File: config.mk
export PLATFORM = asap7
export DESIGN_NAME = audio_clk_gen_flat
export DESIGN_NICKNAME = d
export VERILOG_FILES = /design/src/rtl/audio_clk_gen_if.sv /design/src/rtl/audio_clk_gen.sv /design/src/flat_wrapper.sv
export SDC_FILE = /design/constraint.sdc
export NUM_CORES = 1
export LEC_CHECK = 0
export ABC_CLOCK_PERIOD_IN_PS = 370
export BUFFER_PORTS_ARGS = -buffer_cell BUFx2_ASAP7_75t_R
export CAP_MARGIN = 20
export CELL_PAD_IN_SITES_DETAIL_PLACEMENT = 0
export CELL_PAD_IN_SITES_GLOBAL_PLACEMENT = 2
export CORE_ASPECT_RATIO = 1.5
export CORE_MARGIN = 1
export CORE_UTILIZATION = 43
export CORNER = BC
export DETAILED_ROUTE_END_ITERATION = 10
export GPL_ROUTABILITY_DRIVEN = 0
export PLACE_DENSITY_LB_ADDON = 0.1
export SLEW_MARGIN = 15
export SYNTH_ARGS = -nofsm -noshare
export SYNTH_HDL_FRONTEND = slang
export SYNTH_SLANG_ARGS = --single-unit
export TNS_END_PERCENT = 20
File: constraint.sdc
# times in ps, capacitances in fF
create_clock -name baseClk -period 370 [get_ports baseClk]
set_input_delay 37 -clock baseClk [delete_from_list [all_inputs] [get_ports baseClk]]
set_output_delay 37 -clock baseClk [all_outputs]
set_load 2 [all_outputs]
File: src/rtl/audio_clk_gen_if.sv
// Control and clock-output bundle for audio_clk_gen.
// The testbench or controller drives it as master, and the generator is the slave.
interface audio_clk_gen_if #(
  parameter int DIV_W = 8
);
  logic             enable;
  logic             divLoad;
  logic [DIV_W-1:0] divValue;
  logic             bclkOut;
  logic             bclkRise;
  logic             bclkFall;
  logic             lrclkOut;
  logic             frameStart;
  logic             divPending;

  modport master (
    output enable, divLoad, divValue,
    input  bclkOut, bclkRise, bclkFall, lrclkOut, frameStart, divPending
  );

  modport slave (
    input  enable, divLoad, divValue,
    output bclkOut, bclkRise, bclkFall, lrclkOut, frameStart, divPending
  );
endinterface

File: src/rtl/audio_clk_gen.sv
// I2S-style bit/word clock generator: programmable 50% bclk, derived lrclk, per-edge strobes.
// A new divisor is applied only at a bclk falling boundary (or at once while frozen), so no phase is ever glitched.
module audio_clk_gen #(
  parameter int DIV_W       = 8,
  parameter int DIV_DEFAULT = 4,
  parameter int SLOT_BITS   = 32
) (
  input  logic             baseClk,
  input  logic             resetN,
  audio_clk_gen_if.slave   bus
);
  localparam int SLOT_W = $clog2(SLOT_BITS);

  logic [DIV_W-1:0]  hcnt_q, hcnt_d;
  logic [DIV_W-1:0]  div_act_q, div_act_d;
  logic [DIV_W-1:0]  div_nxt_q, div_nxt_d;
  logic              pend_q, pend_d;
  logic [SLOT_W-1:0] slot_q, slot_d;
  logic              bclk_q, bclk_d;
  logic              lrclk_q, lrclk_d;
  logic              rise_q, rise_d;
  logic              fall_q, fall_d;
  logic              frame_q, frame_d;

  logic              wrap, fall_edge, apply;
  logic [DIV_W-1:0]  div_sat;

  assign div_sat   = (bus.divValue == '0) ? DIV_W'(1) : bus.divValue;
  assign wrap      = (hcnt_q == div_act_q - DIV_W'(1));
  assign fall_edge = bus.enable && wrap && bclk_q;
  // When frozen, a pending divisor can take effect immediately because no phase is running.
  assign apply     = pend_q && (fall_edge || !bus.enable);

  always_comb begin
    hcnt_d    = hcnt_q;
    div_act_d = div_act_q;
    div_nxt_d = div_nxt_q;
    pend_d    = pend_q;
    slot_d    = slot_q;
    bclk_d    = bclk_q;
    lrclk_d   = lrclk_q;
    rise_d    = 1'b0;
    fall_d    = 1'b0;
    frame_d   = 1'b0;

    if (bus.enable) begin
      if (wrap) begin
        hcnt_d = '0;
        bclk_d = ~bclk_q;
        rise_d = ~bclk_q;
        fall_d = bclk_q;
      end else begin
        hcnt_d = hcnt_q + DIV_W'(1);
      end
      if (fall_edge) begin
        if (slot_q == SLOT_W'(SLOT_BITS - 1)) begin
          slot_d  = '0;
          lrclk_d = ~lrclk_q;
          frame_d = lrclk_q;
        end else begin
          slot_d = slot_q + SLOT_W'(1);
        end
      end
    end

    if (apply) begin
      div_act_d = div_nxt_q;
      hcnt_d    = '0;
      pend_d    = 1'b0;
    end

    // A load in the same cycle as an application stays pending for the next boundary.
    if (bus.divLoad) begin
      div_nxt_d = div_sat;
      pend_d    = 1'b1;
    end
  end

  always_ff @(posedge baseClk or negedge resetN) begin
    if (!resetN) begin
      hcnt_q    <= '0;
      div_act_q <= DIV_W'(DIV_DEFAULT);
      div_nxt_q <= DIV_W'(DIV_DEFAULT);
      pend_q    <= 1'b0;
      slot_q    <= '0;
      bclk_q    <= 1'b0;
      lrclk_q   <= 1'b0;
      rise_q    <= 1'b0;
      fall_q    <= 1'b0;
      frame_q   <= 1'b0;
    end else begin
      hcnt_q    <= hcnt_d;
      div_act_q <= div_act_d;
      div_nxt_q <= div_nxt_d;
      pend_q    <= pend_d;
      slot_q    <= slot_d;
      bclk_q    <= bclk_d;
      lrclk_q   <= lrclk_d;
      rise_q    <= rise_d;
      fall_q    <= fall_d;
      frame_q   <= frame_d;
    end
  end

  assign bus.bclkOut    = bclk_q;
  assign bus.bclkRise   = rise_q;
  assign bus.bclkFall   = fall_q;
  assign bus.lrclkOut   = lrclk_q;
  assign bus.frameStart = frame_q;
  assign bus.divPending = pend_q;
endmodule
File: src/flat_wrapper.sv
// flat-port wrapper written by rule: the top's interface ports become plain ports
module audio_clk_gen_flat 
#(
  parameter int DIV_W       = 8,
  parameter int DIV_DEFAULT = 4,
  parameter int SLOT_BITS   = 32
)
  (baseClk, resetN, bus_enable, bus_divLoad, bus_divValue, bus_bclkOut, bus_bclkRise, bus_bclkFall, bus_lrclkOut, bus_frameStart, bus_divPending);
  audio_clk_gen_if #(.DIV_W(DIV_W)) bus_i ();
  input  logic baseClk;
  input  logic resetN;
  input wire logic [$bits(bus_i.enable)-1:0] bus_enable;
  input wire logic [$bits(bus_i.divLoad)-1:0] bus_divLoad;
  input wire logic [$bits(bus_i.divValue)-1:0] bus_divValue;
  output wire logic [$bits(bus_i.bclkOut)-1:0] bus_bclkOut;
  output wire logic [$bits(bus_i.bclkRise)-1:0] bus_bclkRise;
  output wire logic [$bits(bus_i.bclkFall)-1:0] bus_bclkFall;
  output wire logic [$bits(bus_i.lrclkOut)-1:0] bus_lrclkOut;
  output wire logic [$bits(bus_i.frameStart)-1:0] bus_frameStart;
  output wire logic [$bits(bus_i.divPending)-1:0] bus_divPending;
  assign bus_i.enable = bus_enable;
  assign bus_i.divLoad = bus_divLoad;
  assign bus_i.divValue = bus_divValue;
  assign bus_bclkOut = bus_i.bclkOut;
  assign bus_bclkRise = bus_i.bclkRise;
  assign bus_bclkFall = bus_i.bclkFall;
  assign bus_lrclkOut = bus_i.lrclkOut;
  assign bus_frameStart = bus_i.frameStart;
  assign bus_divPending = bus_i.divPending;
  audio_clk_gen #(.DIV_W(DIV_W), .DIV_DEFAULT(DIV_DEFAULT), .SLOT_BITS(SLOT_BITS)) u_core (.baseClk(baseClk), .resetN(resetN), .bus(bus_i));
endmodule
; After elaboration in Yosys (flattened, before gate mapping)
; Index checks and enable logic that the tools add are counted.
[totals]
reg_bits = 35
output_inout_bits = 6
[classes]
add_sub_neg = 3
eq_ne = 2
mux = 14
bitwise_logic = 2
reduce_logical = 11
[ops]
columns = cell, n
row1 = two-way mux 8 bit, 4
row2 = two-way mux 1 bit, 9
row3 = "adder 8 x 1 -> 8 bit, second input constant", 1
row4 = == test 8 bit, 1
row5 = logical NOT 8 bit, 1
row6 = "subtractor 8 x 1 -> 8 bit, second input constant", 1
row7 = "adder 5 x 1 -> 5 bit, second input constant", 1
row8 = "== test 5 bit, second input constant", 1
row9 = two-way mux 5 bit, 1
row10 = AND reduction 2 bit, 2
row11 = nonzero test 2 bit, 2
row12 = logical AND 1 bit, 3
row13 = AND reduction 3 bit, 1
row14 = inverter 1 bit, 2
row15 = logical NOT 1 bit, 1
row16 = logical OR 1 bit, 1

; Depth between registers and ports, before layout
; Gate-level depths: netlist (run 1).
[depth]
depth_word = 8
ltp_mapped = 8
ltp_nobuf = 6

; Worst setup path after synthesis (run 1)
; OpenSTA, ideal clock, no wires.
[synth_timing]
kind = register to register
from = register u_core.div_act_q[1]
to = register u_core.slot_q[1]
setup_ps = 14.7
t_arrival_ps = 225.5
required_ps = 355.3
slack_ps = 129.8
path_stages_with_launch = 8
cell_sequence = DFFASRHQNx1 -> AND4x2 -> XNOR2x2 -> OR3x1 -> AO22x2 -> BUFx6f -> OR5x1 -> XOR2x2
[synth_via]
elab_chain_cells = 5
[synth_rtl]
columns = element, line_no
row1 = start: declaration, audio_clk_gen.sv:15  ; logic [DIV_W-1:0] div_act_q, div_act_d;
row2 = start signal: assignment, audio_clk_gen.sv:82  ; div_act_q <= DIV_W'(DIV_DEFAULT);
row3 = start signal: assignment, audio_clk_gen.sv:93  ; div_act_q <= div_act_d;
row4 = subtractor 8 x 1 -> 8 bit, audio_clk_gen.sv:29  ; assign wrap = (hcnt_q == div_act_q - DIV_W'(1));
row5 = == test 8 bit, audio_clk_gen.sv:29
row6 = logical AND 1 bit (2 in series), audio_clk_gen.sv:30  ; assign fall_edge = bus.enable && wrap && bclk_q;
row7 = AND reduction 2 bit (no source line), -
row8 = end signal: assignment, audio_clk_gen.sv:96  ; slot_q <= slot_d;
row9 = end: declaration, audio_clk_gen.sv:18  ; logic [SLOT_W-1:0] slot_q, slot_d;
; No other way between the ends.
; A chain may end at the register's enable or synchronous reset.

; Worst setup path after layout (run 1)
[layout_timing]
from = register u_core.div_act_q[1]
to = register u_core.div_act_q[4]
[layout_via]
elab_chain_cells = 6
[layout_rtl]
columns = element, line_no
row1 = subtractor 8 x 1 -> 8 bit, audio_clk_gen.sv:29
row2 = == test 8 bit, audio_clk_gen.sv:29
row3 = logical AND 1 bit (2 in series), audio_clk_gen.sv:30
row4 = logical OR 1 bit, audio_clk_gen.sv:32  ; assign apply = pend_q && (fall_edge || !bus.enable);
row5 = logical AND 1 bit, audio_clk_gen.sv:32
; No other way between the ends.

==> metrics.md, run 1 <==
| Metric | Value |
|---|---|
| Most area-consuming cells after synthesis | DFFASRHQNx1_ASAP7_75t_R, XNOR2x2_ASAP7_75t_R, AOI22x1_ASAP7_75t_R |
| Buffer cell driving the clock tree root | BUFx2_ASAP7_75t_R |
| Final-layout fill cell count | 337 |
| Via count of the first global-routing pass | 1,832 |
| Die Outline Area | 102.6 um^2 |
| Cell variety after synth | 32 |
| Worst setup SP type | flop |
| Post-CTS Hold Fix Bufs | 0 |
| Vert. Die Dim | 11.92 um |
| HPWL Detailed | 396.8 um |
| Number of warnings printed during yosys synthesis | 1 |
| Actual slew at the worst max-slew pin | 113.4 ps |
| Number of hold violations in the final report | 0 |
| Count of buffers added by post-CTS timing repair for setup | 0 |
| End point of the most critical hold path | u_core.div_nxt_q[5]$_DFFE_PN0P_ |
| Number of buffers created by CTS | 5 |
| Post-synthesis to final-layout area growth | 17.73% |
| M4 WL post-DR | 28 um |
| Achievable frequency | 3866 MHz |
| Total number of placement rows | 36 |
| Detailed-route vias per instance | 5.838 |
| Number of top-level pins | 18 |
| RSZ-0062 raised after global routing | false |
| Floorplan Core Area | 63.51 um^2 |
| Area of the mapped netlist | 28.20 um^2 |
| Hold wc startpoint | bus_divValue[5] |
| Dominant register cell in the synthesized netlist | DFFASRHQNx1_ASAP7_75t_R |
| Starting density of the core | 0.4440 |
| Cell count of the worst reg-to-reg path | 6 |
| Total power divided by cell area | 8805 nW/um^2 |
| Worst-skew pair later-pin latency | 39 ps |
| Worst voltage drop across the vdd grid | 1816 uV |
| Share of layout cells above drive strength 1 | 0.3008 |
| Start-to-end type of the worst setup path | reg2reg |
| Status | completed |
| Reg-to-reg setup timing slack | 111 ps |
| Kind of path behind the tightest hold check | in2reg |
| Number of search-and-repair iterations in the first detailed-routing pass | 2 |
| Total Power | 0.2923 mW |
| Maximum clock skew at final layout | 3.777 ps |
| Crit-path max FO | 10 |
| Arrival time at the worst endpoint | 283 ps |
| Number of DRC violations after detailed routing | 0 |
| Final wirelength | 500 um |
| Ys async rst share | 1.000 |
| Data required time at the worst endpoint | 395 ps |
| Final critical-path required period | 258.7 ps |
| TritonCTS clock tree | done |
| Layout net count | 247 |
| Worst r2r dst | u_core.div_act_q[4]$_DFFE_PN0P_ |
| Clock transition at path regs | 26 ps |
| Maximum number of pins on one net before global-route repair | 36 |
| Maximum count of clock buffers along a single path | 2 |
| Final setup violating endpoints | 0 |
| DR WL M3 | 297 um |
| Static leakage power | 15.89 nW |
| Max transition margin | 0.6455 |
| Sequential cell area fraction in the yosys report | 0.4705 |
| Port Buffer Count | 17 |
| Library cell occupying the most area in the post-synthesis netlist | DFFASRHQNx1_ASAP7_75t_R |
| Leftover overflow at the end of global routing | 0 |
| Number of max-slew violations in the final report | 0 |
| Routed length per instance | 1.623 um |
| CTS-repair resized insts | 0 |
| Summed negative setup slack over all endpoints | 0 ps |
| Detailed router's first-iteration violation count | 45 |
| Overall die width | 8.611 um |
| Mapped Cells | 183 |
| Max-cap violation count | 0 |
| Diodes inserted | 0 |
| Avg Cell Area, Syn | 0.1541 um^2 |
| Worst Hold Depth | 2 |
| Post-DRT Antenna Nets | 0 |
| Number of H-tree levels | 2 |
| M2 WL | 162 um |
| First-pass GRT wire length | 836 um |
| Portion of the clock cycle consumed by the worst path in the final layout | 0.6992 |
| Post-synthesis sequential element count | 35 |
| Sort of element at the end of the critical path | flop |
| Via count | 1,798 |
| Synth top area share | 0.4705 |
| Clock tree sinks | 35 |
| Launch instance of the worst register-to-register path | u_core.div_act_q[1]$_DFFE_PN0P_ |
| Global routing usage summed across all routing layers | 0.06453 |
cells in the mapped netlist (2+ instances only):
cell / number
NOR2x1_ASAP7_75t_R: 7
BUFx2_ASAP7_75t_R: 3
OA22x2_ASAP7_75t_R: 4
OA21x2_ASAP7_75t_R: 4
AO21x1_ASAP7_75t_R: 12
OAI21x1_ASAP7_75t_R: 4
OR4x1_ASAP7_75t_R: 4
OR3x1_ASAP7_75t_R: 5
AOI22x1_ASAP7_75t_R: 9
OR2x2_ASAP7_75t_R: 3
XNOR2x2_ASAP7_75t_R: 9
BUFx6f_ASAP7_75t_R: 2
INVx1_ASAP7_75t_R: 22
OA211x2_ASAP7_75t_R: 3
OR5x1_ASAP7_75t_R: 2
XOR2x2_ASAP7_75t_R: 6
AND3x1_ASAP7_75t_R: 14
AO32x1_ASAP7_75t_R: 3
AND2x2_ASAP7_75t_R: 12
AND4x1_ASAP7_75t_R: 4
NAND2x1_ASAP7_75t_R: 4
DFFASRHQNx1_ASAP7_75t_R: 35
NOR3x1_ASAP7_75t_R: 3
where the power goes:
group / switching, mW / leakage [nW] / internal [mW]
combinational: 0.0329 / 11.3 / 0.0318
clock: 0.0523 / 0.576 / 0.0401
sequential: 0.0137 / 4.05 / 0.121
total: 0.0989 / 15.9 / 0.193
layer usage:
| metal | part of all wire | vias to the layer above | GRT usage |
|---|---|---|---|
| M7 | 0 | - | 0 |
| M1 | - | 704 | - |
| M6 | 0 | 0 | 0 |
| M5 | 0.024 | 0 | 0.01872 |
| M3 | 0.59 | 53 | 0.1613 |
| M2 | 0.32 | 1031 | 0.1090 |
| M4 | 0.056 | 10 | 0.02132 |
worst max-delay path, stage by stage (launching register included):
cell                     delay [ps]
DFFASRHQNx1_ASAP7_75t_R          55
AND4x2_ASAP7_75t_R               36
XNOR2x2_ASAP7_75t_R              26
OR3x1_ASAP7_75t_R                24
AO22x2_ASAP7_75t_R               30
OR4x1_ASAP7_75t_R                53
AOI22x1_ASAP7_75t_R              18
state kept, by name, summed over array words and instances (netlist names):
signal / flops
u_core.bus.bclkFall: 1
u_core.bus.bclkOut: 1
u_core.bus.bclkRise: 1
u_core.bus.divPending: 1
u_core.bus.frameStart: 1
u_core.bus.lrclkOut: 1
u_core.div_act_q: 8
u_core.div_nxt_q: 8
u_core.hcnt_q: 8
u_core.slot_q: 5
layout make-up:
class                           count  area [um^2]  area share
Clock inverter                      2       0.1750    0.005270
Inverter                           23        1.064     0.03206
Clock buffer                        6       0.5978     0.01801
Timing Repair Buffer               17        1.239     0.03733
Multi-Input combinational cell    118        13.22      0.3983
Sequential cell                    35        13.27      0.3996
Tap cell                           72        2.100     0.06324
Tie cell                           35        1.531     0.04611
layout by cell type, fill, tap and decap left out, drive strengths merged, types with 5 or more instances in the layout:
cell and instances:
XNOR2 9, AND2 12, OR3 5, BUF 23, AO21 12, AND3 15, XOR2 6, DFFASRHQN 35
INV 25, AND4 5, TIEHI 35, NOR2 7, AOI22 9
worst max path at each step:
stage	startpoint	to	cells after the start	slack, ps
final	u_core.div_act_q[1]$_DFFE_PN0P_	u_core.div_act_q[4]$_DFFE_PN0P_	6	111
after global routing	u_core.div_act_q[1]$_DFFE_PN0P_	u_core.div_act_q[4]$_DFFE_PN0P_	6	105
after CTS	u_core.div_act_q[1]$_DFFE_PN0P_	u_core.div_act_q[5]$_DFFE_PN0P_	6	111
after detailed placement	u_core.div_act_q[1]$_DFFE_PN0P_	u_core.div_act_q[2]$_DFFE_PN1P_	6	116
after global placement	u_core.div_act_q[1]$_DFFE_PN0P_	u_core.div_act_q[6]$_DFFE_PN0P_	6	118
after floorplan	u_core.div_act_q[1]$_DFFE_PN0P_	u_core.slot_q[1]$_DFFE_PN0P_	7	130
through the flow:
stage / util / cells / setup WS, ps / hold slack [ps] / instance area [um^2]
after global routing: 0.5227 / 308 / 105.0 / 6.828 / 33.20
after detailed placement: 0.5106 / 300 / 115.7 / 39.09 / 32.43
final: 0.5227 / 308 / 111.3 / 8.980 / 33.20
after global placement: 0.5106 / 300 / 118.2 / 39.04 / 32.43
after CTS: 0.5227 / 308 / 111.3 / 8.350 / 33.20
after floorplan: - / 217 / 129.8 / 11.21 / 29.68
logic make-up after synthesis:
logic type	share of synthesized area
compound gates	0.1779
xor+xnor	0.08532
buf+inv	0.05895
flops	0.4705
other cells	0.001551
simple gates	0.2058
No activity file was read; power rests on OpenSTA's default activity.
==> run 2: changes to the inputs <==
Settings changed: ABC_AREA set to 1, ABC_CLOCK_PERIOD_IN_PS 370 to 270, CORE_UTILIZATION 43 to 41.
Clock period 370 ps to 270 ps, I/O delays scaled along.
==> run 2 against run 1 <==
Critical path depth grew 5. Register-to-register slack lost 100 ps. Count of clock-buffer cells in the layout grew 1. Clock skew shrank 1.4 ps. Critical path type unchanged. First-iteration DRC count shrank 16%. Utilization shrank 2.6 points. Setup slack lost 100 ps. Non-clock buffer count grew 18. Worst hold slack lost 6.3 ps. Die area grew 27%. Synthesized cell count grew 43%.
==> metrics.md, run 2 <==
| Metric | Value |
|---|---|
| Summed negative setup slack over all endpoints | 0 ps |
| Via count | 2,155 |
| Number of hold violations in the final report | 0 |
| Sequential cell area fraction in the yosys report | 0.3663 |
| Maximum count of clock buffers along a single path | 2 |
| Max-cap violation count | 0 |
| Sw frac | 0.4283 |
| Internal Power | 0.4047 mW |
| Hold wc startpoint | bus_enable |
| Share of total power in sequential cells | 0.325 |
| Layout net count | 342 |
| Routed length per instance | 1.349 um |
| HPWL Detailed | 452.6 um |
| Total number of placement rows | 42 |
| Sort of element at the end of the critical path | flop |
| End point of the most critical hold path | u_core.bus.bclkRise$_DFF_PN0_ |
| Startpoint of the worst setup timing path | u_core.div_act_q[2]$_DFFE_PN1P_ |
| Final setup violating endpoints | 0 |
| Avg Cell Area, Syn | 0.1388 um^2 |
| Library cell occupying the most area in the post-synthesis netlist | DFFASRHQNx1_ASAP7_75t_R |
| Number of DRC violations after detailed routing | 0 |
| Top Registers | u_core.div_act_q: 8 flops, u_core.div_nxt_q: 8 flops, u_core.hcnt_q: 8 flops |
| Share of layout cells above drive strength 1 | 0.2689 |
| Port Buffer Count | 17 |
| Stage delay of the slowest cell on the critical path | 67 ps |
| Status | completed |
| Clock transition at path regs | 17 ps |
| Final critical-path required period | 259.4 ps |
| Worst setup SP type | flop |
| Diodes inserted | 0 |
| Arrival time at the worst endpoint | 288 ps |
| CP bufs+invs | 1 |
| Total power divided by cell area | 16,520 nW/um^2 |
| Actual slew at the worst max-slew pin | 73.62 ps |
| Via count of the first global-routing pass | 2,198 |
| Kind of path behind the tightest hold check | in2reg |
| Most area-consuming cells after synthesis | DFFASRHQNx1_ASAP7_75t_R, NAND2x1_ASAP7_75t_R, OAI21x1_ASAP7_75t_R |
| Worst voltage drop across the vdd grid | 3803 uV |
| Leading cell types by count after synthesis | NAND2x1_ASAP7_75t_R, DFFASRHQNx1_ASAP7_75t_R, INVx1_ASAP7_75t_R |
| Buffer cell driving the clock tree root | BUFx4_ASAP7_75t_R |
| Ys async rst share | 1.000 |
| Launch instance of the worst register-to-register path | u_core.div_act_q[2]$_DFFE_PN1P_ |
| Cell variety after synth | 27 |
| Max stage delay cell, worst path | DFFASRHQNx1_ASAP7_75t_R |
| Number of search-and-repair iterations in the first detailed-routing pass | 3 |
| Category of cells accounting for the largest share of critical-path delay | simple AND/OR/NAND/NOR gates |
| Worst-skew pair later-pin latency | 42 ps |
| Post-synthesis sequential element count | 35 |
| Leftover overflow at the end of global routing | 0 |
| Highest-count cells in the layout ignoring fill and taps | NAND2x1_ASAP7_75t_R, DFFASRHQNx1_ASAP7_75t_R, TIEHIx1_ASAP7_75t_R, INVx1_ASAP7_75t_R, NOR2x1_ASAP7_75t_R |
| Floorplan Core Area | 86.34 um^2 |
| Flip-flop and latch area | 13.27 um^2 |
| Data required time at the worst endpoint | 299 ps |
| First-pass GRT wire length | 970 um |
| Start-to-end type of the worst setup path | reg2reg |
| TritonCTS clock tree | done |
| Total Power | 0.7080 mW |
| Power share of the clock group | 0.209 |
| Global routing usage summed across all routing layers | 0.06024 |
| Final wirelength | 560 um |
| Dominant register cell in the synthesized netlist | DFFASRHQNx1_ASAP7_75t_R |
| Die Outline Area | 130.7 um^2 |
| Max transition margin | 0.7699 |
| Post-synthesis to final-layout area growth | 18.36% |
| Worst Hold Depth | 2 |
| Synth top area share | 0.3663 |
| Maximum clock skew at final layout | 2.330 ps |
| Comb pwr share | 0.467 |
| RSZ-0062 raised after global routing | false |
| Clock tree sinks | 35 |
| Detailed router's first-iteration violation count | 38 |
| Worst r2r dst | u_core.hcnt_q[7]$_DFFE_PN0P_ |
| Portion of the clock cycle consumed by the worst path in the final layout | 0.9608 |
| Vert. Die Dim | 13.51 um |
| Switching power | 0.3033 mW |
| Critical-path cell list | NAND2x2, INVx2, NAND2x1, NAND2x1, XOR2x2, NAND2x1, NOR2x2, AO21x1, NOR2x1, NAND2x2, NAND2x2 |
| Cell count of the worst reg-to-reg path | 11 |
| Starting density of the core | 0.4195 |
| Count of buffers added by post-CTS timing repair for setup | 0 |
| Detailed-route vias per instance | 5.193 |
| Crit-path max FO | 8 |
| Number of max-slew violations in the final report | 0 |
| Leading cell type in the layout, fill and taps excluded | NAND2x1_ASAP7_75t_R |
| Achievable frequency | 3855 MHz |
| Overall die width | 9.673 um |
| Area of the mapped netlist | 36.22 um^2 |
| Number of H-tree levels | 2 |
| Reg-to-reg setup timing slack | 11 ps |
| Mapped Cells | 261 |
| Final-layout fill cell count | 503 |
| Static leakage power | 21.33 nW |
| Post-DRT Antenna Nets | 0 |
| Number of top-level pins | 18 |
| Combined area of the multi-input logic cells | 20.15 um^2 |
| Most common cell in the netlist | NAND2x1_ASAP7_75t_R |
| Number of warnings printed during yosys synthesis | 1 |
| Maximum number of pins on one net before global-route repair | 19 |
| Number of buffers created by CTS | 5 |
==> run 2: cell count changes after synthesis, moves of 9 or more <==
cell	change
INVx1_ASAP7_75t_R	+12
NAND2x1_ASAP7_75t_R	+35
XOR2x2_ASAP7_75t_R	+9
NAND2x2_ASAP7_75t_R	+12
NOR2x1_ASAP7_75t_R	+26
OAI21x1_ASAP7_75t_R	+25
AND3x1_ASAP7_75t_R	-10
==> run 2: worst max path at each step <==
stage,to,cells after the start
after detailed placement,u_core.hcnt_q[7]$_DFFE_PN0P_,11
after global routing,u_core.hcnt_q[7]$_DFFE_PN0P_,11
after CTS,u_core.hcnt_q[7]$_DFFE_PN0P_,11
after global placement,u_core.hcnt_q[6]$_DFFE_PN0P_,11
final,u_core.hcnt_q[7]$_DFFE_PN0P_,11
after floorplan,u_core.hcnt_q[6]$_DFFE_PN0P_,13
==> run 2: area by class of cell <==
class,instances,area share
multi-input cells,179,0.4701
flip-flops and latches,35,0.3095
repair buffers,35,0.06395
well taps,84,0.05714
inverters,39,0.04252
tie cells,35,0.03571
clock buffers,7,0.01905
clock inverters,1,0.002041
==> run 2: cells by family after synthesis <==
group,Yosys count,share of synthesized area
flops,35,0.3663
xor+xnor,20,0.08977
compound gates,48,0.1481
buf+inv,46,0.07609
other cells,1,0.001208
simple gates,111,0.3184
==> run 2: power by group through the flow <==
| stage | sequential (mW) | clock, mW | combinational [mW] |
|---|---|---|---|
| 5_1_grt | 0.233 | 0.156 | 0.349 |
| 6_report | 0.230 | 0.148 | 0.330 |
| 3_5_place_dp | 0.235 | 0 | 0.331 |
| 4_1_cts | 0.231 | 0.151 | 0.334 |
| 2_1_floorplan | 0.229 | 0 | 0.302 |
| 3_3_place_gp | 0.235 | 0 | 0.329 |
==> run 2: timing repair <==
action                     CTS  global route
hold buffers                 9             0
hold endpoints to repair    23             0
gates resized for setup      0             0
setup endpoints to repair    0             0
==> run 2: stage by stage <==
step / util / worst slack (ps) / cell area (um^2) / hold slack, ps / std cells
after CTS: 0.4965 / 9.578 / 42.87 / 1.488 / 415
after global routing: 0.4965 / 0.8150 / 42.87 / 1.193 / 415
final: 0.4965 / 10.58 / 42.87 / 2.723 / 415
after global placement: 0.4784 / 13.73 / 41.31 / 37.52 / 398
after detailed placement: 0.4784 / 12.37 / 41.31 / 37.29 / 398
after floorplan: - / 19.46 / 37.70 / 1.208 / 295
==> run 2: per-layer routing <==
layer  wire length (um)  vias up  track usage
M7                    0        -            0
M6                    0        0            0
M5                   17        0      0.02086
M4                   17       16      0.01654
M3                  320       34       0.1364
M2                  204     1205       0.1167
M1                    -      900            -
==> run 3: changes to the inputs <==
Settings changed: CORE_ASPECT_RATIO 1.5 to 0.9.
==> run 3 against run 2 <==
First-iteration DRC count shrank 29%. Non-clock buffer count shrank 2. Final area shrank 2.0%. Sequential power is essentially flat. Via count shrank 3.1%. Sequential share of layout area grew 0.64 points. Total power shrank 3.8%. Die area shrank 0.56%. Global-route usage shrank 0.41 points. Critical path type unchanged. Highest routed layer unchanged.
==> metrics.md, run 3 (synthesis results as in run 2) <==
| Metric | Value |
|---|---|
| HPWL Detailed | 435.1 um |
| Achievable frequency | 3979 MHz |
| Crit-path max FO | 8 |
| Portion of the clock cycle consumed by the worst path in the final layout | 0.9307 |
| Leftover overflow at the end of global routing | 0 |
| Starting density of the core | 0.4265 |
| Worst-skew pair later-pin latency | 40 ps |
| Final-layout fill cell count | 516 |
| Summed negative setup slack over all endpoints | 0 ps |
| Critical-path cell list | BUFx3, NAND3x2, OAI21x1, NAND2x1, XOR2x1, NOR2x2, AO21x1, NOR2x1, NAND2x2, NAND2x2 |
| Post-DRT Antenna Nets | 0 |
| M2 WL | 241 um |
| Clock transition at path regs | 27 ps |
| Max stage delay cell, worst path | DFFASRHQNx1_ASAP7_75t_R |
| TritonCTS clock tree | done |
| Category of cells accounting for the largest share of critical-path delay | simple AND/OR/NAND/NOR gates |
| Total power divided by cell area | 16,230 nW/um^2 |
| Detailed router's first-iteration violation count | 27 |
| Number of DRC violations after detailed routing | 0 |
| CP bufs+invs | 1 |
| Diodes inserted | 0 |
| Number of max-slew violations in the final report | 0 |
| Leading cell type in the layout, fill and taps excluded | NAND2x1_ASAP7_75t_R |
| Combined area of the multi-input logic cells | 20.15 um^2 |
| Kind of path behind the tightest hold check | in2reg |
| Total number of placement rows | 32 |
| RSZ-0062 raised after global routing | false |
| Worst Hold Depth | 2 |
| Top cell by count, worst path | NAND2x2_ASAP7_75t_R |
| Number of hold violations in the final report | 0 |
| Placed instance count | 376 |
| Static leakage power | 21.10 nW |
| Via count | 2,088 |
| Vert. Die Dim | 10.92 um |
| Minimum setup slack in the final design | 18.70 ps |
| Max-cap violation count | 0 |
| DR WL M3 | 263 um |
| Status | completed |
| Final setup violating endpoints | 0 |
| Top Registers | u_core.div_act_q: 8 flops, u_core.div_nxt_q: 8 flops, u_core.hcnt_q: 8 flops |
| Share of layout cells above drive strength 1 | 0.2644 |
| Sort of element at the end of the critical path | flop |
| Max transition margin | 0.6394 |
| Overall die width | 11.91 um |
| Global routing usage summed across all routing layers | 0.05611 |
| First-pass GRT wire length | 925 um |
| Number of top-level pins | 18 |
| Post-placement cell area | 40.55 um^2 |
| Number of search-and-repair iterations in the first detailed-routing pass | 3 |
| Post-Place Setup Slack | 13.53 ps |
| Worst voltage drop across the vdd grid | 3717 uV |
| Maximum count of clock buffers along a single path | 2 |
| CTS-repair resized insts | 0 |
| Worst setup SP type | flop |
| Data required time at the worst endpoint | 295 ps |
| Count of cell instances traversed by the critical path | 10 |
| Launch instance of the worst register-to-register path | u_core.div_act_q[1]$_DFFE_PN0P_ |
| Routed length per instance | 1.369 um |
| Final wirelength | 538 um |
| Worst r2r dst | u_core.hcnt_q[7]$_DFFE_PN0P_ |
| Via count of the first global-routing pass | 1,999 |
| Final critical-path required period | 251.3 ps |
| Clock tree sinks | 35 |
| Buffer cell driving the clock tree root | BUFx2_ASAP7_75t_R |
| Post-synthesis to final-layout area growth | 15.94% |
| Reg-to-reg setup timing slack | 19 ps |
| Design area | 41.99 um^2 |
| Start-to-end type of the worst setup path | reg2reg |
| Final cell count without fillers | 393 |
| Floorplan Core Area | 84.91 um^2 |
| Detailed-route vias per instance | 5.313 |
| End point of the critical path | u_core.hcnt_q[7]$_DFFE_PN0P_ |
| Arrival time at the worst endpoint | 276 ps |
| Maximum number of pins on one net before global-route repair | 36 |
| Layout net count | 340 |
| Number of buffers created by CTS | 5 |
| Number of H-tree levels | 2 |
| Cell count of the worst reg-to-reg path | 10 |
| Startpoint of the worst setup timing path | u_core.div_act_q[1]$_DFFE_PN0P_ |
| Stage delay of the slowest cell on the critical path | 57 ps |
| Flip-flop and latch area | 13.27 um^2 |
| Maximum clock skew at final layout | 4.949 ps |
| Port Buffer Count | 17 |
| Highest-count cells in the layout ignoring fill and taps | NAND2x1_ASAP7_75t_R, DFFASRHQNx1_ASAP7_75t_R, TIEHIx1_ASAP7_75t_R, INVx1_ASAP7_75t_R, NOR2x1_ASAP7_75t_R |
| Die Outline Area | 130.0 um^2 |
| M4 WL post-DR | 20 um |
| Actual slew at the worst max-slew pin | 115.4 ps |
==> run 3: stage by stage <==
| stage | hold WS, ps | util | power [mW] |
|---|---|---|---|
| 5_1_grt | 1.955 | 0.4945 | 0.7102 |
| 2_1_floorplan | 1.208 | - | 0.5316 |
| 6_report | 3.218 | 0.4945 | 0.6814 |
| 4_1_cts | 2.659 | 0.4928 | 0.6857 |
| 3_3_place_gp | 38.59 | 0.4775 | 0.5631 |
| 3_5_place_dp | 38.80 | 0.4775 | 0.5645 |
==> run 3: what timing repair did <==
action,CTS,global route
hold buffers,8,0
endpoints found under the hold margin,8,0
setup buffers,0,1
endpoints found under the setup margin,0,1
==> run 3: report_power, final <==
group	total, mW	switching [mW]	leakage [nW]	internal [mW]
Combinational	0.334	0.192	16.7	0.143
Sequential	0.227	0.0404	3.86	0.186
Clock	0.120	0.0736	0.500	0.0469
Total	0.681	0.306	21.1	0.376
==> run 3: how the worst min path moves through the flow <==
stage / endpoint / startpoint / slack (ps)
after floorplan: u_core.div_act_q[2]$_DFFE_PN1P_ / resetN / 1
after global placement: u_core.div_act_q[2]$_DFFE_PN1P_ / u_core.div_nxt_q[2]$_DFFE_PN1P_ / 39
after detailed placement: u_core.div_act_q[2]$_DFFE_PN1P_ / u_core.div_nxt_q[2]$_DFFE_PN1P_ / 39
after CTS: u_core.bus.bclkRise$_DFF_PN0_ / bus_enable / 3
after global routing: u_core.bus.bclkRise$_DFF_PN0_ / bus_enable / 2
final: u_core.bus.bclkRise$_DFF_PN0_ / bus_enable / 3
==> run 3: cell type report <==
cell class,instances,share of cell area
well taps,64,0.04444
tie cells,35,0.03646
clock buffers,6,0.01285
repair buffers,33,0.06285
multi-input cells,179,0.4799
inverters,39,0.04340
flip-flops and latches,35,0.3160
clock inverters,2,0.004167
==> run 3: routing by layer <==
metal  global-route usage  vias up  share of wire
M1                      -      896              -
M2                 0.1322     1142           0.45
M3                 0.1083       35           0.49
M4                0.01741       15          0.037
M5                0.01705        0          0.022
M6                      0        0              0
M7                      0        -              0
